`config.mk`:
```
export PLATFORM = asap7
export DESIGN_NAME = dual_rail_stream_monitor
export DESIGN_NICKNAME = d
export VERILOG_FILES = /design/src/rtl/dual_rail_pkg.sv /design/src/rtl/dual_rail_stream_monitor_chan.sv /design/src/rtl/dual_rail_stream_monitor.sv
export SDC_FILE = /design/constraint.sdc
export NUM_CORES = 1
export LEC_CHECK = 0
export BUFFER_PORTS_ARGS = -buffer_cell BUFx2_ASAP7_75t_R
export CAP_MARGIN = 10
export CORE_ASPECT_RATIO = 1.1
export CORE_MARGIN = 1.5
export CORE_UTILIZATION = 56
export CORNER = BC
export CTS_CLUSTER_SIZE = 8
export DETAILED_ROUTE_END_ITERATION = 6
export MAX_ROUTING_LAYER = M5
export PLACE_DENSITY = 0.81
export SKIP_CTS_REPAIR_TIMING = 1
export SYNTH_ARGS = -nofsm -noshare
export SYNTH_HDL_FRONTEND = slang
export SYNTH_SLANG_ARGS = --single-unit
```
`constraint.sdc`:
```
# times in ps, capacitances in fF
create_clock -name clk -period 270 [get_ports clk]
set_input_delay 13.5 -clock clk [delete_from_list [all_inputs] [get_ports clk]]
set_output_delay 13.5 -clock clk [all_outputs]
set_load 10 [all_outputs]
```
`src/rtl/dual_rail_pkg.sv`:
```
// Shared rail codes, four-phase handshake states and the word-completion helper
// used by every dual-rail monitor channel.
package dual_rail_pkg;

  localparam logic [1:0] DR_NULL    = 2'b00;
  localparam logic [1:0] DR_ZERO    = 2'b01;
  localparam logic [1:0] DR_ONE     = 2'b10;
  localparam logic [1:0] DR_ILLEGAL = 2'b11;

  localparam int unsigned DR_MAX_WIDTH = 64;

  typedef enum logic {
    IDLE_NULL,
    WAIT_NULL
  } fp_state_e;

  // Words narrower than DR_MAX_WIDTH are zero-padded; only the low 'width' bits are judged.
  function automatic logic is_complete(input logic [DR_MAX_WIDTH-1:0][1:0] word,
                                       input int unsigned width);
    logic ok;
    ok = 1'b1;
    for (int unsigned b = 0; b < DR_MAX_WIDTH; b++) begin
      if (b < width && (word[b] == DR_NULL || word[b] == DR_ILLEGAL)) ok = 1'b0;
    end
    return ok;
  endfunction

endpackage

```
`src/rtl/dual_rail_stream_monitor_chan.sv`:
```
// One monitored dual-rail link: rail synchroniser, FP/TP token decode, token FIFO,
// token counter and sticky flags. Stall timeout is built only with DR_MON_TIMEOUT_EN.
module dual_rail_chan_decoder
  import dual_rail_pkg::*;
#(
  parameter              ENC         = "FP",
  parameter int unsigned WIDTH       = 8,
  parameter int unsigned DEPTH       = 4,
  parameter int unsigned SYNC_STAGES = 2,
  parameter int unsigned TIMEOUT     = 1024
) (
  input  logic                  clk,
  input  logic                  rst_n,
  input  logic [WIDTH-1:0][1:0] in,
  input  logic                  clr_err,
  output logic                  out_valid,
  input  logic                  out_ready,
  output logic [WIDTH-1:0]      out_data,
  output logic [15:0]           tok_cnt,
  output logic                  err_illegal,
  output logic                  err_overflow,
  output logic                  err_timeout
);

  localparam bit          IsTp      = (ENC == "TP");
  localparam int unsigned AW        = $clog2(DEPTH);
  localparam int unsigned CW        = AW + 1;
  localparam logic [AW:0] FullCount = CW'(DEPTH);

  logic [SYNC_STAGES-1:0][WIDTH-1:0][1:0] sync_q;
  logic [WIDTH-1:0][1:0]                  s;
  logic [WIDTH-1:0][1:0]                  ref_q;
  logic [WIDTH-1:0][1:0]                  code;
  logic [DR_MAX_WIDTH-1:0][1:0]           codeWide;
  logic [WIDTH-1:0]                       decData;
  logic                                   anyIllegal;
  logic                                   anyActive;
  logic                                   complete;
  logic                                   push;
  logic                                   pop;
  logic                                   full;
  logic                                   doWrite;
  logic                                   overflow;
  fp_state_e                              state_q;
  logic [DEPTH-1:0][WIDTH-1:0]            mem_q;
  logic [AW-1:0]                          wrPtr_q;
  logic [AW-1:0]                          rdPtr_q;
  logic [AW:0]                            count_q;
  logic [AW:0]                            count_d;
  logic [15:0]                            tokCnt_q;
  logic                                   errIll_q;
  logic                                   errOvf_q;

  always_ff @(posedge clk or negedge rst_n) begin
    if (!rst_n) begin
      sync_q <= '0;
    end else begin
      sync_q[0] <= in;
      for (int i = 1; i < SYNC_STAGES; i++) sync_q[i] <= sync_q[i-1];
    end
  end

  assign s = sync_q[SYNC_STAGES-1];

  // In TP the per-bit code is the change since the last accepted word, so both
  // encodings share one completion/illegal decode.
  always_comb begin
    code       = '0;
    decData    = '0;
    anyIllegal = 1'b0;
    anyActive  = 1'b0;
    for (int b = 0; b < WIDTH; b++) begin
      code[b]    = IsTp ? (s[b] ^ ref_q[b]) : s[b];
      decData[b] = code[b][1];
      if (code[b] == DR_ILLEGAL) anyIllegal = 1'b1;
      if (code[b] != DR_NULL)    anyActive  = 1'b1;
    end
    codeWide            = '0;
    codeWide[WIDTH-1:0] = code;
    complete            = is_complete(codeWide, WIDTH);
  end

  assign push      = complete && (IsTp || state_q == IDLE_NULL);
  assign full      = (count_q == FullCount);
  assign out_valid = (count_q != '0);
  assign pop       = out_valid && out_ready;
  assign doWrite   = push && (!full || pop);
  assign overflow  = push && full && !pop;
  assign count_d   = count_q + CW'(doWrite) - CW'(pop);

  always_ff @(posedge clk or negedge rst_n) begin
    if (!rst_n) begin
      state_q <= IDLE_NULL;
      ref_q   <= '0;
    end else if (IsTp) begin
      if (push) ref_q <= s;
    end else begin
      case (state_q)
        IDLE_NULL: if (push) state_q <= WAIT_NULL;
        WAIT_NULL: if (!anyActive) state_q <= IDLE_NULL;
        default:   state_q <= IDLE_NULL;
      endcase
    end
  end

  always_ff @(posedge clk or negedge rst_n) begin
    if (!rst_n) begin
      mem_q   <= '0;
      wrPtr_q <= '0;
      rdPtr_q <= '0;
      count_q <= '0;
    end else begin
      if (doWrite) begin
        mem_q[wrPtr_q] <= decData;
        wrPtr_q        <= wrPtr_q + AW'(1);
      end
      if (pop) rdPtr_q <= rdPtr_q + AW'(1);
      count_q <= count_d;
    end
  end

  assign out_data = out_valid ? mem_q[rdPtr_q] : '0;

  // A fresh error in the clearing cycle must survive, so set dominates clear.
  always_ff @(posedge clk or negedge rst_n) begin
    if (!rst_n) begin
      tokCnt_q <= '0;
      errIll_q <= 1'b0;
      errOvf_q <= 1'b0;
    end else begin
      if (push) tokCnt_q <= tokCnt_q + 16'd1;
      errIll_q <= (errIll_q & ~clr_err) | anyIllegal;
      errOvf_q <= (errOvf_q & ~clr_err) | overflow;
    end
  end

  assign tok_cnt      = tokCnt_q;
  assign err_illegal  = errIll_q;
  assign err_overflow = errOvf_q;

`ifdef DR_MON_TIMEOUT_EN
  localparam int unsigned   TW         = $clog2(TIMEOUT + 1);
  localparam logic [TW-1:0] TimeoutMax = TW'(TIMEOUT);

  logic [TW-1:0] stallCnt_q;
  logic [TW-1:0] stallCnt_d;
  logic          stall;
  logic          errTo_q;

  always_comb begin
    stall      = anyActive && !complete;
    stallCnt_d = stallCnt_q;
    if (!stall) begin
      stallCnt_d = '0;
    end else if (stallCnt_q != TimeoutMax) begin
      stallCnt_d = stallCnt_q + TW'(1);
    end
  end

  always_ff @(posedge clk or negedge rst_n) begin
    if (!rst_n) begin
      stallCnt_q <= '0;
      errTo_q    <= 1'b0;
    end else begin
      stallCnt_q <= stallCnt_d;
      errTo_q    <= (errTo_q & ~clr_err) | (stall && stallCnt_d == TimeoutMax);
    end
  end

  assign err_timeout = errTo_q;
`else
  // TIMEOUT only matters once the stall counter exists.
  assign err_timeout = (TIMEOUT == 0) ? 1'b0 : 1'b0;
`endif

endmodule

```
`src/rtl/dual_rail_stream_monitor.sv`:
```
// Multi-channel dual-rail link monitor: one independent decoder per channel, shared
// clr_err. Optional stall timeout is enabled with the DR_MON_TIMEOUT_EN macro.
module dual_rail_stream_monitor #(
  parameter              ENC         = "FP",
  parameter int unsigned WIDTH       = 8,
  parameter int unsigned CHANNELS    = 2,
  parameter int unsigned DEPTH       = 4,
  parameter int unsigned SYNC_STAGES = 2,
  parameter int unsigned TIMEOUT     = 1024
) (
  input  logic                                clk,
  input  logic                                rst_n,
  input  logic [CHANNELS-1:0][WIDTH-1:0][1:0] in,
  output logic [CHANNELS-1:0]                 out_valid,
  input  logic [CHANNELS-1:0]                 out_ready,
  output logic [CHANNELS-1:0][WIDTH-1:0]      out_data,
  output logic [CHANNELS-1:0][15:0]           tok_cnt,
  output logic [CHANNELS-1:0]                 err_illegal,
  output logic [CHANNELS-1:0]                 err_overflow,
  output logic [CHANNELS-1:0]                 err_timeout,
  input  logic                                clr_err
);

  for (genvar ch = 0; ch < CHANNELS; ch++) begin : gChan
    dual_rail_chan_decoder #(
      .ENC         (ENC),
      .WIDTH       (WIDTH),
      .DEPTH       (DEPTH),
      .SYNC_STAGES (SYNC_STAGES),
      .TIMEOUT     (TIMEOUT)
    ) uDecoder (
      .clk          (clk),
      .rst_n        (rst_n),
      .in           (in[ch]),
      .clr_err      (clr_err),
      .out_valid    (out_valid[ch]),
      .out_ready    (out_ready[ch]),
      .out_data     (out_data[ch]),
      .tok_cnt      (tok_cnt[ch]),
      .err_illegal  (err_illegal[ch]),
      .err_overflow (err_overflow[ch]),
      .err_timeout  (err_timeout[ch])
    );
  end

endmodule

```
# ---- After elaboration in Yosys (flattened, before gate mapping)
# Cells that the tools add are included.
dict set report op_classes {
  n_reduce_logical 68
  magnitude_cmp 6
  n_addsub 10
  mux 66
  bitwise 11
  n_eq_ne 18
}
# cell n
set op_table {}
lappend op_table {{$bwmux 32} 2}
lappend op_table {{$mux 1} 52}
lappend op_table {{$mux 8} 6}
lappend op_table {{$add 16x1->16 const B} 2}
lappend op_table {{$bmux 8 s2} 2}
lappend op_table {{$demux 8 s2} 2}
lappend op_table {{$eq 2x2->1 const B} 16}
lappend op_table {{$logic_not 2->1} 16}
lappend op_table {{$reduce_bool 2->1} 16}
lappend op_table {{$logic_or 1x1->1} 18}
lappend op_table {{$logic_and 1x1->1} 12}
lappend op_table {{$lt 2x3->1 const B} 4}
lappend op_table {{$add 2x1->2 const B} 4}
lappend op_table {{$add 3x1->3} 2}
lappend op_table {{$eq 3x3->1 const B} 2}
lappend op_table {{$reduce_bool 3->1} 2}
lappend op_table {{$sub 3x1->3} 2}
lappend op_table {{$and 1x1->1} 4}
lappend op_table {{$ge 2x1->1 const B} 2}
lappend op_table {{$logic_not 1->1} 4}
lappend op_table {{$or 1x1->1} 4}
lappend op_table {{$pmux 1 s2} 2}
lappend op_table {{$not 1->1} 3}
dict set report word_totals {
  out_inout_bits 56
  reg_bits 180
  word_cells 233
  inputBits 37
}

# ---- Depth between registers and ports, before layout
# Gate-level depths: netlist of run 1.
dict set report depth {
  depth_word 14
  mapped_depth 9
}

# ---- Cells and area by module
# Synthesis of run 1 repeated with hierarchy kept, for this count alone.
dict set report unflattened {
  hier_cells 727
  area_unflattened_um2 120.620
}
# mod instances cells_per_inst area_each_um2 seq_area_each_um2
set modules_own_cells {}
lappend modules_own_cells {{dual_rail_chan_decoder at gChan[1].uDecoder} 1 365 60.492 34.117}
lappend modules_own_cells {{dual_rail_chan_decoder at gChan[0].uDecoder} 1 362 60.128 34.117}

# ---- Worst setup path after synthesis of run 1
# Ideal clock, no wire load.
dict set report synth_path {
  kind {flip-flop to flip-flop}
  startpoint {register gChan[0].uDecoder.sync_q, in the netlist gChan[0].uDecoder.code[3]}
  endpoint {register gChan[0].uDecoder.count_q[2]}
  t_arrival_ps 233.8
  stages_incl_launch_ff 10
  n_path_buf 2
  slack_ps 21.5
  required_ps 255.3
  setup_time_ps 14.7
  cell_sequence {DFFASRHQNx1 -> BUFx6f -> AO22x2 -> OR4x1 -> BUFx6f -> NOR3x1 -> XNOR2x2 -> AND2x2 -> FAx1 -> XNOR2x2}
}
dict set report synth_via {
  elab_chain_len 13
}
# element line
set synth_lines {}
lappend synth_lines {{start, declared} dual_rail_stream_monitor_chan.sv:30} ;# logic [SYNC_STAGES-1:0][WIDTH-1:0][1:0] sync_q;
lappend synth_lines {{$eq 2x2->1 / $logic_not 2->1 (equally long branches)} dual_rail_pkg.sv:23} ;# if (b < width && (word[b] == DR_NULL || word[b] == DR_ILLEGAL)) ok = 1'b0;
lappend synth_lines {{$logic_or 1x1->1 (*)} dual_rail_pkg.sv:23}
lappend synth_lines {{$mux 1 (*) (7 in a row)} dual_rail_pkg.sv:23}
lappend synth_lines {{$logic_and 1x1->1 (*)} dual_rail_stream_monitor_chan.sv:83} ;# assign push = complete && (IsTp || state_q == IDLE_NULL);
lappend synth_lines {{$logic_and 1x1->1 (*)} dual_rail_stream_monitor_chan.sv:87} ;# assign doWrite = push && (!full || pop);
lappend synth_lines {{$add 3x1->3 (*)} dual_rail_stream_monitor_chan.sv:89} ;# assign count_d = count_q + CW'(doWrite) - CW'(pop);
lappend synth_lines {{$sub 3x1->3 (*)} dual_rail_stream_monitor_chan.sv:89}
lappend synth_lines {{net gChan[0].uDecoder.count_d[2]} dual_rail_stream_monitor_chan.sv:49} ;# logic [AW:0] count_d;
lappend synth_lines {{end signal, assigned} dual_rail_stream_monitor_chan.sv:118} ;# count_q <= count_d;
lappend synth_lines {{end, declared} dual_rail_stream_monitor_chan.sv:48} ;# logic [AW:0] count_q;
# The timed path passes the listed nets; every way through them passes the cells marked *.
# A chain may end at the register's enable or synchronous reset.

==> results.json, run 1 <==
{
  "status": "completed",
  "cp-start-kind": "flop",
  "synth_xor_area_frac": 0.0513,
  "tritoncts": "done",
  "path_clk_slew_ps": 16,
  "fin_worst_skew_ps": 7.73,
  "arrival_ps": 243,
  "crit_path_max_incr_delay_ps": 61,
  "gr-usage-all-layers": 0.109,
  "drc": 0,
  "synth_comb_area_leader": "compound AO/OA/AOI/OAI gates",
  "hpwlAfterDp_um": 1540,
  "worst_pin_slew_ps": 188,
  "die_h_um": 18.4,
  "gp_congestion": 0.597,
  "detail-route-antenna-nets": 0,
  "ys.flop_type": "DFFASRHQNx1",
  "fin_hold_ws_ps": 1.09,
  "min_period_over_period": 0.952,
  "wl_m4_um": 307,
  "post_route_cells_drive_above_1_share": 0.416,
  "yosys.area_share.adder": 0.00337,
  "grt_pass1_wl_um": 3390,
  "dpl-instance-area_um2": 137,
  "clk_latency_ps": 65,
  "dieArea_um2": 314,
  "path_cells": "INVx1 -> OA211x2 -> OA21x2 -> BUFx2",
  "numCtsBuffers": 17,
  "synth_compound_area_frac": 0.151,
  "rsz0062_at_grt": "false",
  "syn_to_final_growth_pct": 28.0,
  "dieWidth_um": 17.0,
  "final_hold_viol_count": 0,
  "synthArstFlopShare": 1.00,
  "setup-violations-final": 0,
  "slew_viol_final": 0,
  "diodes": 0,
  "clock-root-buffer": "BUFx4",
  "crit_path_top_delay_cell": "DFFASRHQNx1",
  "pin_count": 93,
  "std_cell_rows": 56,
  "required_ps": 257,
  "critPathKind": "flop to output pin",
  "powerDensity_mw_per_mm2": 20100,
  "final_cell_area_um2": 155,
  "coreArea_um2": 211,
  "hold_path_class": "input port to asynchronous set/reset pin",
  "wl_um": 2640,
  "clkSinkCount": 180,
  "grt_max_degree": 57,
  "io_buffers": 90,
  "vias_per_cell": 6.64,
  "grt_pass1_vias": 6839,
  "synthSimpleGateAreaFrac": 0.148,
  "finalCriticalPeriod_ps": 257,
  "first_pass_iters": 4,
  "ys_ff_latch": 180,
  "synth_cell_types": 40,
  "irDropWorstVdd_v": 0.00699,
  "h-tree-depth": 4,
  "yosysWarnings": 1,
  "start_util": 0.573,
  "slew_headroom": 0.414,
  "synth_area_per_cell_um2": 0.165,
  "m2_length_um": 875,
  "synth_area_um2": 121,
  "dr_total_vias": 8628,
  "drv_cap": 0,
  "post-route-util": 0.733,
  "overflow": 0,
  "seq_area_frac_synth": 0.564,
  "drt_first_iter_violations": 210,
  "nets": 1214,
  "cp-end-kind": "output pin",
  "fmax_mhz": 3890,
  "syn_inst": 735,
  "p_leak_uw": 0.0775,
  "wl_per_cell_um": 2.03,
  "dr_wl_m3_um": 1380,
  "path_max_fanout": 10,
  "timing.setup.tns_ps": 0,
  "cts_buffer_depth": 2
}
metrics by stage:
step	total power [uW]	setup slack (ps)	cells
global placement	2210	29.6	1094
floorplan	2060	21.5	915
global route	3200	2.43	1300
finish	3120	13.1	1300
detailed placement	2220	26.3	1094
CTS	3050	10.5	1126
power breakdown:
group	internal [uW]	leakage [uW]	switching, uW
clock	438	0.00459	408
combinational	511	0.0514	685
sequential	961	0.0215	111
cells in the final DEF (no fill, tap or decap), drive strengths merged, types with 6 or more instances in the layout:
| master | synthesis | layout |
|---|---|---|
| AND2 | 64 | 64 |
| AND4 | 13 | 13 |
| AO22 | 6 | 6 |
| AOI21 | 65 | 65 |
| BUF | 52 | 314 |
| DFFASRHQN | 180 | 180 |
| INV | 118 | 126 |
| NAND2 | 41 | 41 |
| NOR2 | 10 | 10 |
| OA21 | 27 | 27 |
| OA211 | 32 | 32 |
| OAI22 | 10 | 10 |
| OR3 | 15 | 15 |
| OR4 | 16 | 16 |
| OR5 | 17 | 17 |
| TIEHI | 1 | 180 |
| XNOR2 | 35 | 35 |
flip-flops by register name, indices dropped and copies added (netlist names), 4 cells and up:
register,flops
gChan.uDecoder.count_q,6
gChan.uDecoder.code,32
gChan.uDecoder.sync_q,32
gChan.uDecoder.rdPtr_q,4
gChan.uDecoder.mem_q,64
gChan.uDecoder.wrPtr_q,4
gChan.uDecoder.tok_cnt,32
layout make-up:
class	count	area, um^2
clock buffers	21	3.98
clock inverters	11	1.71
fillers	865	56.4
inverters	118	5.16
multi-input cells	383	42.8
flip-flops and latches	180	68.2
well taps	112	3.27
tie cells	182	7.96
repair buffers	293	21.9
worst max-delay path: cells and delay by family, from the launching register on:
family	cells	cell delay, ps
buf+inv	2	60
compound gates	2	59
flops	1	61
cells in the mapped netlist, drive strengths merged (4+ instances only):
| master | n | area (um^2) |
|---|---|---|
| AOI21 | 65 | 7.58 |
| AND2 | 64 | 5.60 |
| OR5 | 17 | 2.00 |
| OAI22 | 10 | 1.46 |
| NAND2 | 41 | 3.59 |
| OR4 | 16 | 1.66 |
| AO21 | 4 | 0.350 |
| OR2 | 4 | 0.350 |
| AO22 | 6 | 0.802 |
| OAI21 | 4 | 0.467 |
| AND5 | 4 | 0.467 |
| OA21 | 27 | 2.76 |
| BUF | 52 | 4.78 |
| XNOR2 | 35 | 5.73 |
| OA211 | 32 | 3.73 |
| NOR2 | 10 | 0.933 |
| INV | 118 | 5.16 |
| OR3 | 15 | 1.39 |
| AND4 | 13 | 1.34 |
| DFFASRHQN | 180 | 68.2 |
layer usage:
layer	vias to the layer above	track usage	part of all wire
M1	3079	-	-
M2	4760	0.202	0.33
M3	715	0.163	0.52
M4	74	0.0243	0.12
M5	0	0.0225	0.030
M6	0	-	0
M7	-	-	0
logic make-up after synthesis:
kind of cell,Yosys count
buf+inv,170
fa+ha+maj,2
flops,180
compound gates,154
other cells,2
xor+xnor,38
simple gates,189
final timing paths:
path	startpoint	end	slack, ps	cells past startpoint
min in group clk	out_ready[0]	gChan[0].uDecoder.count_q[0]	2	5
max in group asynchronous	rst_n	gChan[0].uDecoder.mem_q[6]	184	5
worst min register to register	gChan[1].uDecoder.sync_q[1]	gChan[1].uDecoder.code[1]	27	1
worst max register to register	gChan[1].uDecoder.code[3]	gChan[1].uDecoder.tok_cnt[6]	19	5
worst max-delay path	gChan[0].uDecoder.rdPtr_q[0]	out_data[2]	13	4
worst min-delay path	rst_n	gChan[0].uDecoder.sync_q[0]	1	5
Power figures use the tool's default switching activity.
==> run 2, diff against run 1 <==
--- a/config.mk
+++ b/config.mk
@@ -5,6 +5,7 @@
 export SDC_FILE = /design/constraint.sdc
 export NUM_CORES = 1
 export LEC_CHECK = 0
+export ABC_AREA = 1
 export BUFFER_PORTS_ARGS = -buffer_cell BUFx2_ASAP7_75t_R
 export CAP_MARGIN = 10
 export CORE_ASPECT_RATIO = 1.1
==> run 2 against run 1 <==
Total power rose by 6.9%. Non-clock buffer count shrank 3. Count of clock-buffer cells in the layout up 2. Design area up 1.2%. Fmax grew 2.5%. Via count is 0.58% lower. Largest cell class unchanged. Highest routed layer unchanged.
==> results.json, run 2 <==
{
  "timing.setup.tns_ps": 0,
  "syn_inst": 754,
  "hpwlAfterDp_um": 1550,
  "synthArstFlopShare": 1.00,
  "overflow": 0,
  "min_period_over_period": 0.929,
  "cpLargestDelayFamily": "flip-flops",
  "status": "completed",
  "drt_first_iter_violations": 239,
  "dieWidth_um": 17.1,
  "fin_worst_skew_ps": 4.40,
  "required_ps": 257,
  "drc": 0,
  "dr_total_vias": 8578,
  "yosysWarnings": 1,
  "drv_cap": 0,
  "post-place-ws_ps": 30.8,
  "gr-usage-all-layers": 0.106,
  "numCtsBuffers": 17,
  "die_h_um": 18.5,
  "critPathKind": "flop to output pin",
  "std_cell_rows": 57,
  "grt_pass1_wl_um": 3430,
  "clock-root-buffer": "BUFx4",
  "grt_max_degree": 48,
  "grt_pass1_vias": 7021,
  "post_route_cells_drive_above_1_share": 0.336,
  "path_cells": "INVx2 -> AO21x1 -> AO21x1 -> AOI21x1 -> BUFx2",
  "synth_compound_area_frac": 0.203,
  "synth_comb_area_leader": "compound AO/OA/AOI/OAI gates",
  "syn_to_final_growth_pct": 27.5,
  "slew_viol_final": 0,
  "io_buffers": 90,
  "vias_per_cell": 6.48,
  "largest_reg_flops": 64,
  "irDropWorstVdd_v": 0.00791,
  "synthTopCellsByCount": "DFFASRHQNx1, AO21x1, INVx1",
  "pin_count": 93,
  "setup-violations-final": 0,
  "synth_area_um2": 123,
  "synth_top_area_frac": 0.555,
  "tritoncts": "done",
  "cp_common_cell": "AO21x1",
  "arrival_ps": 237,
  "hold_path_class": "input port to flop",
  "clk_latency_ps": 64,
  "yosys-top-cells-area": "DFFASRHQNx1, AO21x1, OAI21x1",
  "dieArea_um2": 318,
  "rsz0062_at_grt": "false",
  "synth_cell_types": 35,
  "first_pass_iters": 4,
  "start_util": 0.567,
  "h-tree-depth": 4,
  "timing.final.ws_setup_ps": 19.3,
  "ys_ff_latch": 180,
  "post-route-util": 0.723,
  "layout_commonest_cell": "BUFx2",
  "final_cell_mix": "BUFx2, DFFASRHQNx1, TIEHIx1, AO21x1, INVx1",
  "synth_top_area_cell": "DFFASRHQNx1",
  "clkSinkCount": 180,
  "worst_pin_slew_ps": 137,
  "powerDensity_mw_per_mm2": 21200,
  "path_clk_slew_ps": 15,
  "coreArea_um2": 217,
  "ys.flop_type": "DFFASRHQNx1",
  "crit_path_top_delay_cell": "DFFASRHQNx1",
  "path_max_fanout": 10,
  "gp_congestion": 0.610,
  "synth_xor_area_frac": 0.0512,
  "detail-route-antenna-nets": 0,
  "finalCriticalPeriod_ps": 251,
  "wl_um": 2540,
  "top_register": "gChan.uDecoder.mem_q",
  "yosys.area_share.adder": 0.00332,
  "cts_buffer_depth": 2,
  "p_leak_uw": 0.0761,
  "cp-end-kind": "output pin",
  "slew_headroom": 0.572,
  "synth_area_per_cell_um2": 0.163,
  "yosysMostFrequentCell": "DFFASRHQNx1",
  "diodes": 0,
  "fmax_mhz": 3990,
  "seq_area_frac_synth": 0.555,
  "cp-start-kind": "flop",
  "wl_per_cell_um": 1.92,
  "synthSimpleGateAreaFrac": 0.115,
  "critPathBufInv": 2,
  "crit_path_max_incr_delay_ps": 65,
  "nets": 1236,
  "final_hold_viol_count": 0
}
## run 2: cells by family after synthesis
kind of cell | count (synthesis)
other | 2
AOI/OAI and AO/OA | 248
and+or+nand+nor | 139
adders and majority gates | 2
xor gates and xnor gates | 39
DFF | 180
buffers and inverters | 144
## run 2: routing by layer
layer / wire length (um) / part of all wire / GRT usage / vias up
M7: 0 / 0 / - / -
M6: 0 / 0 / - / 0
M5: 72 / 0.028 / 0.0280 / 0
M4: 259 / 0.10 / 0.0280 / 83
M3: 1370 / 0.54 / 0.158 / 606
M2: 844 / 0.33 / 0.189 / 4758
M1: - / - / - / 3131
## run 2: area by class of cell
| type | instances | area [um^2] |
|---|---|---|
| Clock buffer | 23 | 4.17 |
| Clock inverter | 9 | 1.04 |
| Fill cell | 863 | 60.0 |
| Inverter | 98 | 4.49 |
| Multi-Input combinational cell | 428 | 45.9 |
| Sequential cell | 180 | 68.2 |
| Tap cell | 114 | 3.32 |
| Tie cell | 182 | 7.96 |
| Timing Repair Buffer | 290 | 21.8 |
## run 2: per-stage QoR
| stage | cell area, um^2 | power (uW) | hold WS (ps) | instances |
|---|---|---|---|---|
| after floorplan | 131 | 2270 | -3.40 | 934 |
| after global placement | 139 | 2450 | 14.6 | 1120 |
| after detailed placement | 139 | 2460 | 14.6 | 1120 |
| after CTS | 144 | 3270 | -54.3 | 1152 |
| after global routing | 157 | 3420 | 0.881 | 1324 |
| final | 157 | 3330 | 4.45 | 1324 |
## run 2: worst min-delay path, stage by stage
cell,delay (ps)
BUFx2,10
BUFx2,12
BUFx2,11
BUFx2,13
OAI22x1,7
BUFx2,13
## run 2: power by group
group,switching [uW],internal [uW],total (uW)
clock network,386,443,830
registers,134,1030,1160
logic,803,534,1340
## run 2: final timing paths
| check | startpoint | end | slack [ps] | depth (start not counted) |
|---|---|---|---|---|
| min reg2reg | gChan[0].uDecoder.sync_q[9] | gChan[0].uDecoder.code[9] | 30 | 1 |
| max reg2reg | gChan[1].uDecoder.code[15] | gChan[1].uDecoder.tok_cnt[9] | 23 | 9 |
| min | clr_err | gChan[1].uDecoder.err_overflow | 4 | 6 |
| max | gChan[1].uDecoder.rdPtr_q[0] | out_data[10] | 19 | 5 |
| min in group asynchronous | rst_n | gChan[1].uDecoder.code[4] | 5 | 5 |
| max in group asynchronous | rst_n | gChan[0].uDecoder.code[6] | 207 | 5 |
==> run 3, diff against run 2 <==
--- a/config.mk
+++ b/config.mk
@@ -6,7 +6,7 @@
 export NUM_CORES = 1
 export LEC_CHECK = 0
 export ABC_AREA = 1
-export BUFFER_PORTS_ARGS = -buffer_cell BUFx2_ASAP7_75t_R
+export BUFFER_PORTS_ARGS = -buffer_cell BUFx4_ASAP7_75t_R
 export CAP_MARGIN = 10
 export CORE_ASPECT_RATIO = 1.1
 export CORE_MARGIN = 1.5
==> run 3 against run 2 <==
Sequential power about the same. Highest routed layer unchanged. Worst setup slack worse by 0.84 ps. First-iteration DRC count is 16% higher. Design area is 1.7% higher. Total power is 2.4% higher. Non-clock buffer count shrank 5. Sequential share of layout area is 0.74 points lower. Fmax shrank 0.33%. Combinational power is 4% higher. Global-route usage is essentially flat.
==> results.json, run 3 (synthesis gave the netlist of run 2 again) <==
{
  "status": "completed",
  "post-route-util": 0.736,
  "start_util": 0.567,
  "cpLargestDelayFamily": "flip-flops",
  "h-tree-depth": 4,
  "fin_hold_ws_ps": 3.98,
  "first_pass_iters": 4,
  "crit_path_max_incr_delay_ps": 66,
  "dr_total_vias": 8529,
  "drt_first_iter_violations": 278,
  "wl_per_cell_um": 1.95,
  "dieWidth_um": 17.1,
  "dieArea_um2": 318,
  "gp_congestion": 0.627,
  "cts_buffer_depth": 2,
  "critPathKind": "flop to output pin",
  "coreArea_um2": 217,
  "swShare": 0.394,
  "die_h_um": 18.5,
  "power.switching_uw": 1350,
  "cp_common_cell": "AO21x1",
  "required_ps": 257,
  "combPwrFrac": 0.410,
  "hold_path_class": "input port to flop",
  "clock-root-buffer": "BUFx4",
  "irDropWorstVdd_v": 0.00786,
  "clk_latency_ps": 63,
  "crit_path_top_delay_cell": "DFFASRHQNx1",
  "grt_pass1_wl_um": 3400,
  "cp-start-kind": "flop",
  "critPathBufInv": 2,
  "clock_power_share": 0.249,
  "slew_headroom": 0.525,
  "numCtsBuffers": 17,
  "post_route_cells_drive_above_1_share": 0.334,
  "gr-usage-all-layers": 0.106,
  "detail-route-antenna-nets": 0,
  "drv_cap": 0,
  "diodes": 0,
  "syn_to_final_growth_pct": 29.7,
  "fill_cells": 908,
  "path_max_fanout": 10,
  "rsz0062_at_grt": "false",
  "wl_um": 2570,
  "finalCriticalPeriod_ps": 252,
  "grt_max_degree": 57,
  "p_int_uw": 2070,
  "path_cells": "INVx2 -> AO21x1 -> AO21x1 -> AOI21x1 -> BUFx4",
  "cp-end-kind": "output pin",
  "worst_pin_slew_ps": 152,
  "nets": 1231,
  "vias_per_cell": 6.47,
  "timing.setup.tns_ps": 0,
  "drc": 0,
  "io_buffers": 90,
  "fmax_mhz": 3980,
  "p_leak_uw": 0.0793,
  "fin_worst_skew_ps": 4.13,
  "min_period_over_period": 0.932,
  "clkSinkCount": 180,
  "arrival_ps": 238,
  "tritoncts": "done",
  "sequentialPowerShare": 0.341,
  "grt_pass1_vias": 6973,
  "std_cell_rows": 57,
  "slew_viol_final": 0,
  "setup-violations-final": 0,
  "overflow": 0,
  "powerDensity_mw_per_mm2": 21400,
  "pin_count": 93,
  "path_clk_slew_ps": 14,
  "final_cell_mix": "DFFASRHQNx1, TIEHIx1, BUFx2, AO21x1, BUFx4",
  "hpwlAfterDp_um": 1540,
  "final_hold_viol_count": 0,
  "top_register": "gChan.uDecoder.mem_q",
  "largest_reg_flops": 64
}
## run 3: path summary, 6_finish.rpt
path / from / end / slack (ps) / depth (start not counted)
max reg2reg: gChan[1].uDecoder.code[15] / gChan[1].uDecoder.tok_cnt[9] / 24 / 9
min in group asynchronous: rst_n / gChan[1].uDecoder.code[5] / 7 / 5
max: gChan[1].uDecoder.rdPtr_q[0] / out_data[10] / 18 / 5
min: in[21] / gChan[1].uDecoder.sync_q[5] / 4 / 5
min reg2reg: gChan[0].uDecoder.sync_q[9] / gChan[0].uDecoder.code[9] / 29 / 1
max in group asynchronous: rst_n / gChan[0].uDecoder.mem_q[10] / 199 / 5
## run 3: cell type report
cell class / instances / area, um^2 / share of cell area
timing repair buffer: 285 / 24.0 / 0.150
inverter: 98 / 4.49 / 0.0281
tie: 182 / 7.96 / 0.0499
clock buffer: 21 / 4.02 / 0.0252
multi-input combinational: 428 / 45.9 / 0.287
sequential: 180 / 68.2 / 0.428
tap: 114 / 3.32 / 0.0208
clock inverter: 11 / 1.72 / 0.0108
## run 3: metal layers
layer	routed length, um	global-route usage
M4	261	0.0269
M6	0	-
M2	843	0.188
M7	0	-
M5	74	0.0217
M3	1390	0.164
## run 3: worst register-to-register path, delay by kind of cell (launching register included)
family,cells,stage delay [ps]
buffers and inverters,1,34
flip-flops,1,48
AND/OR/NAND/NOR,6,118
XOR/XNOR,1,24
AO/OA/AOI/OAI,1,8
## run 3: per-stage QoR
step | total power, uW | area, um^2 | std cells | setup WS, ps
global placement | 2510 | 141 | 1118 | 34.7
CTS | 3350 | 147 | 1150 | 3.65
floorplan | 2270 | 131 | 934 | 26.3
global route | 3500 | 160 | 1319 | 8.67
detailed placement | 2520 | 141 | 1118 | 30.7
finish | 3410 | 160 | 1319 | 18.4
## run 3: power by group through the flow
stage                     combinational, uW  clock (uW)  sequential, uW
final                                  1400         849            1160
after global routing                   1450         881            1170
after CTS                              1350         846            1160
after detailed placement               1340           0            1180
after global placement                 1330           0            1180
after floorplan                        1140           0            1130
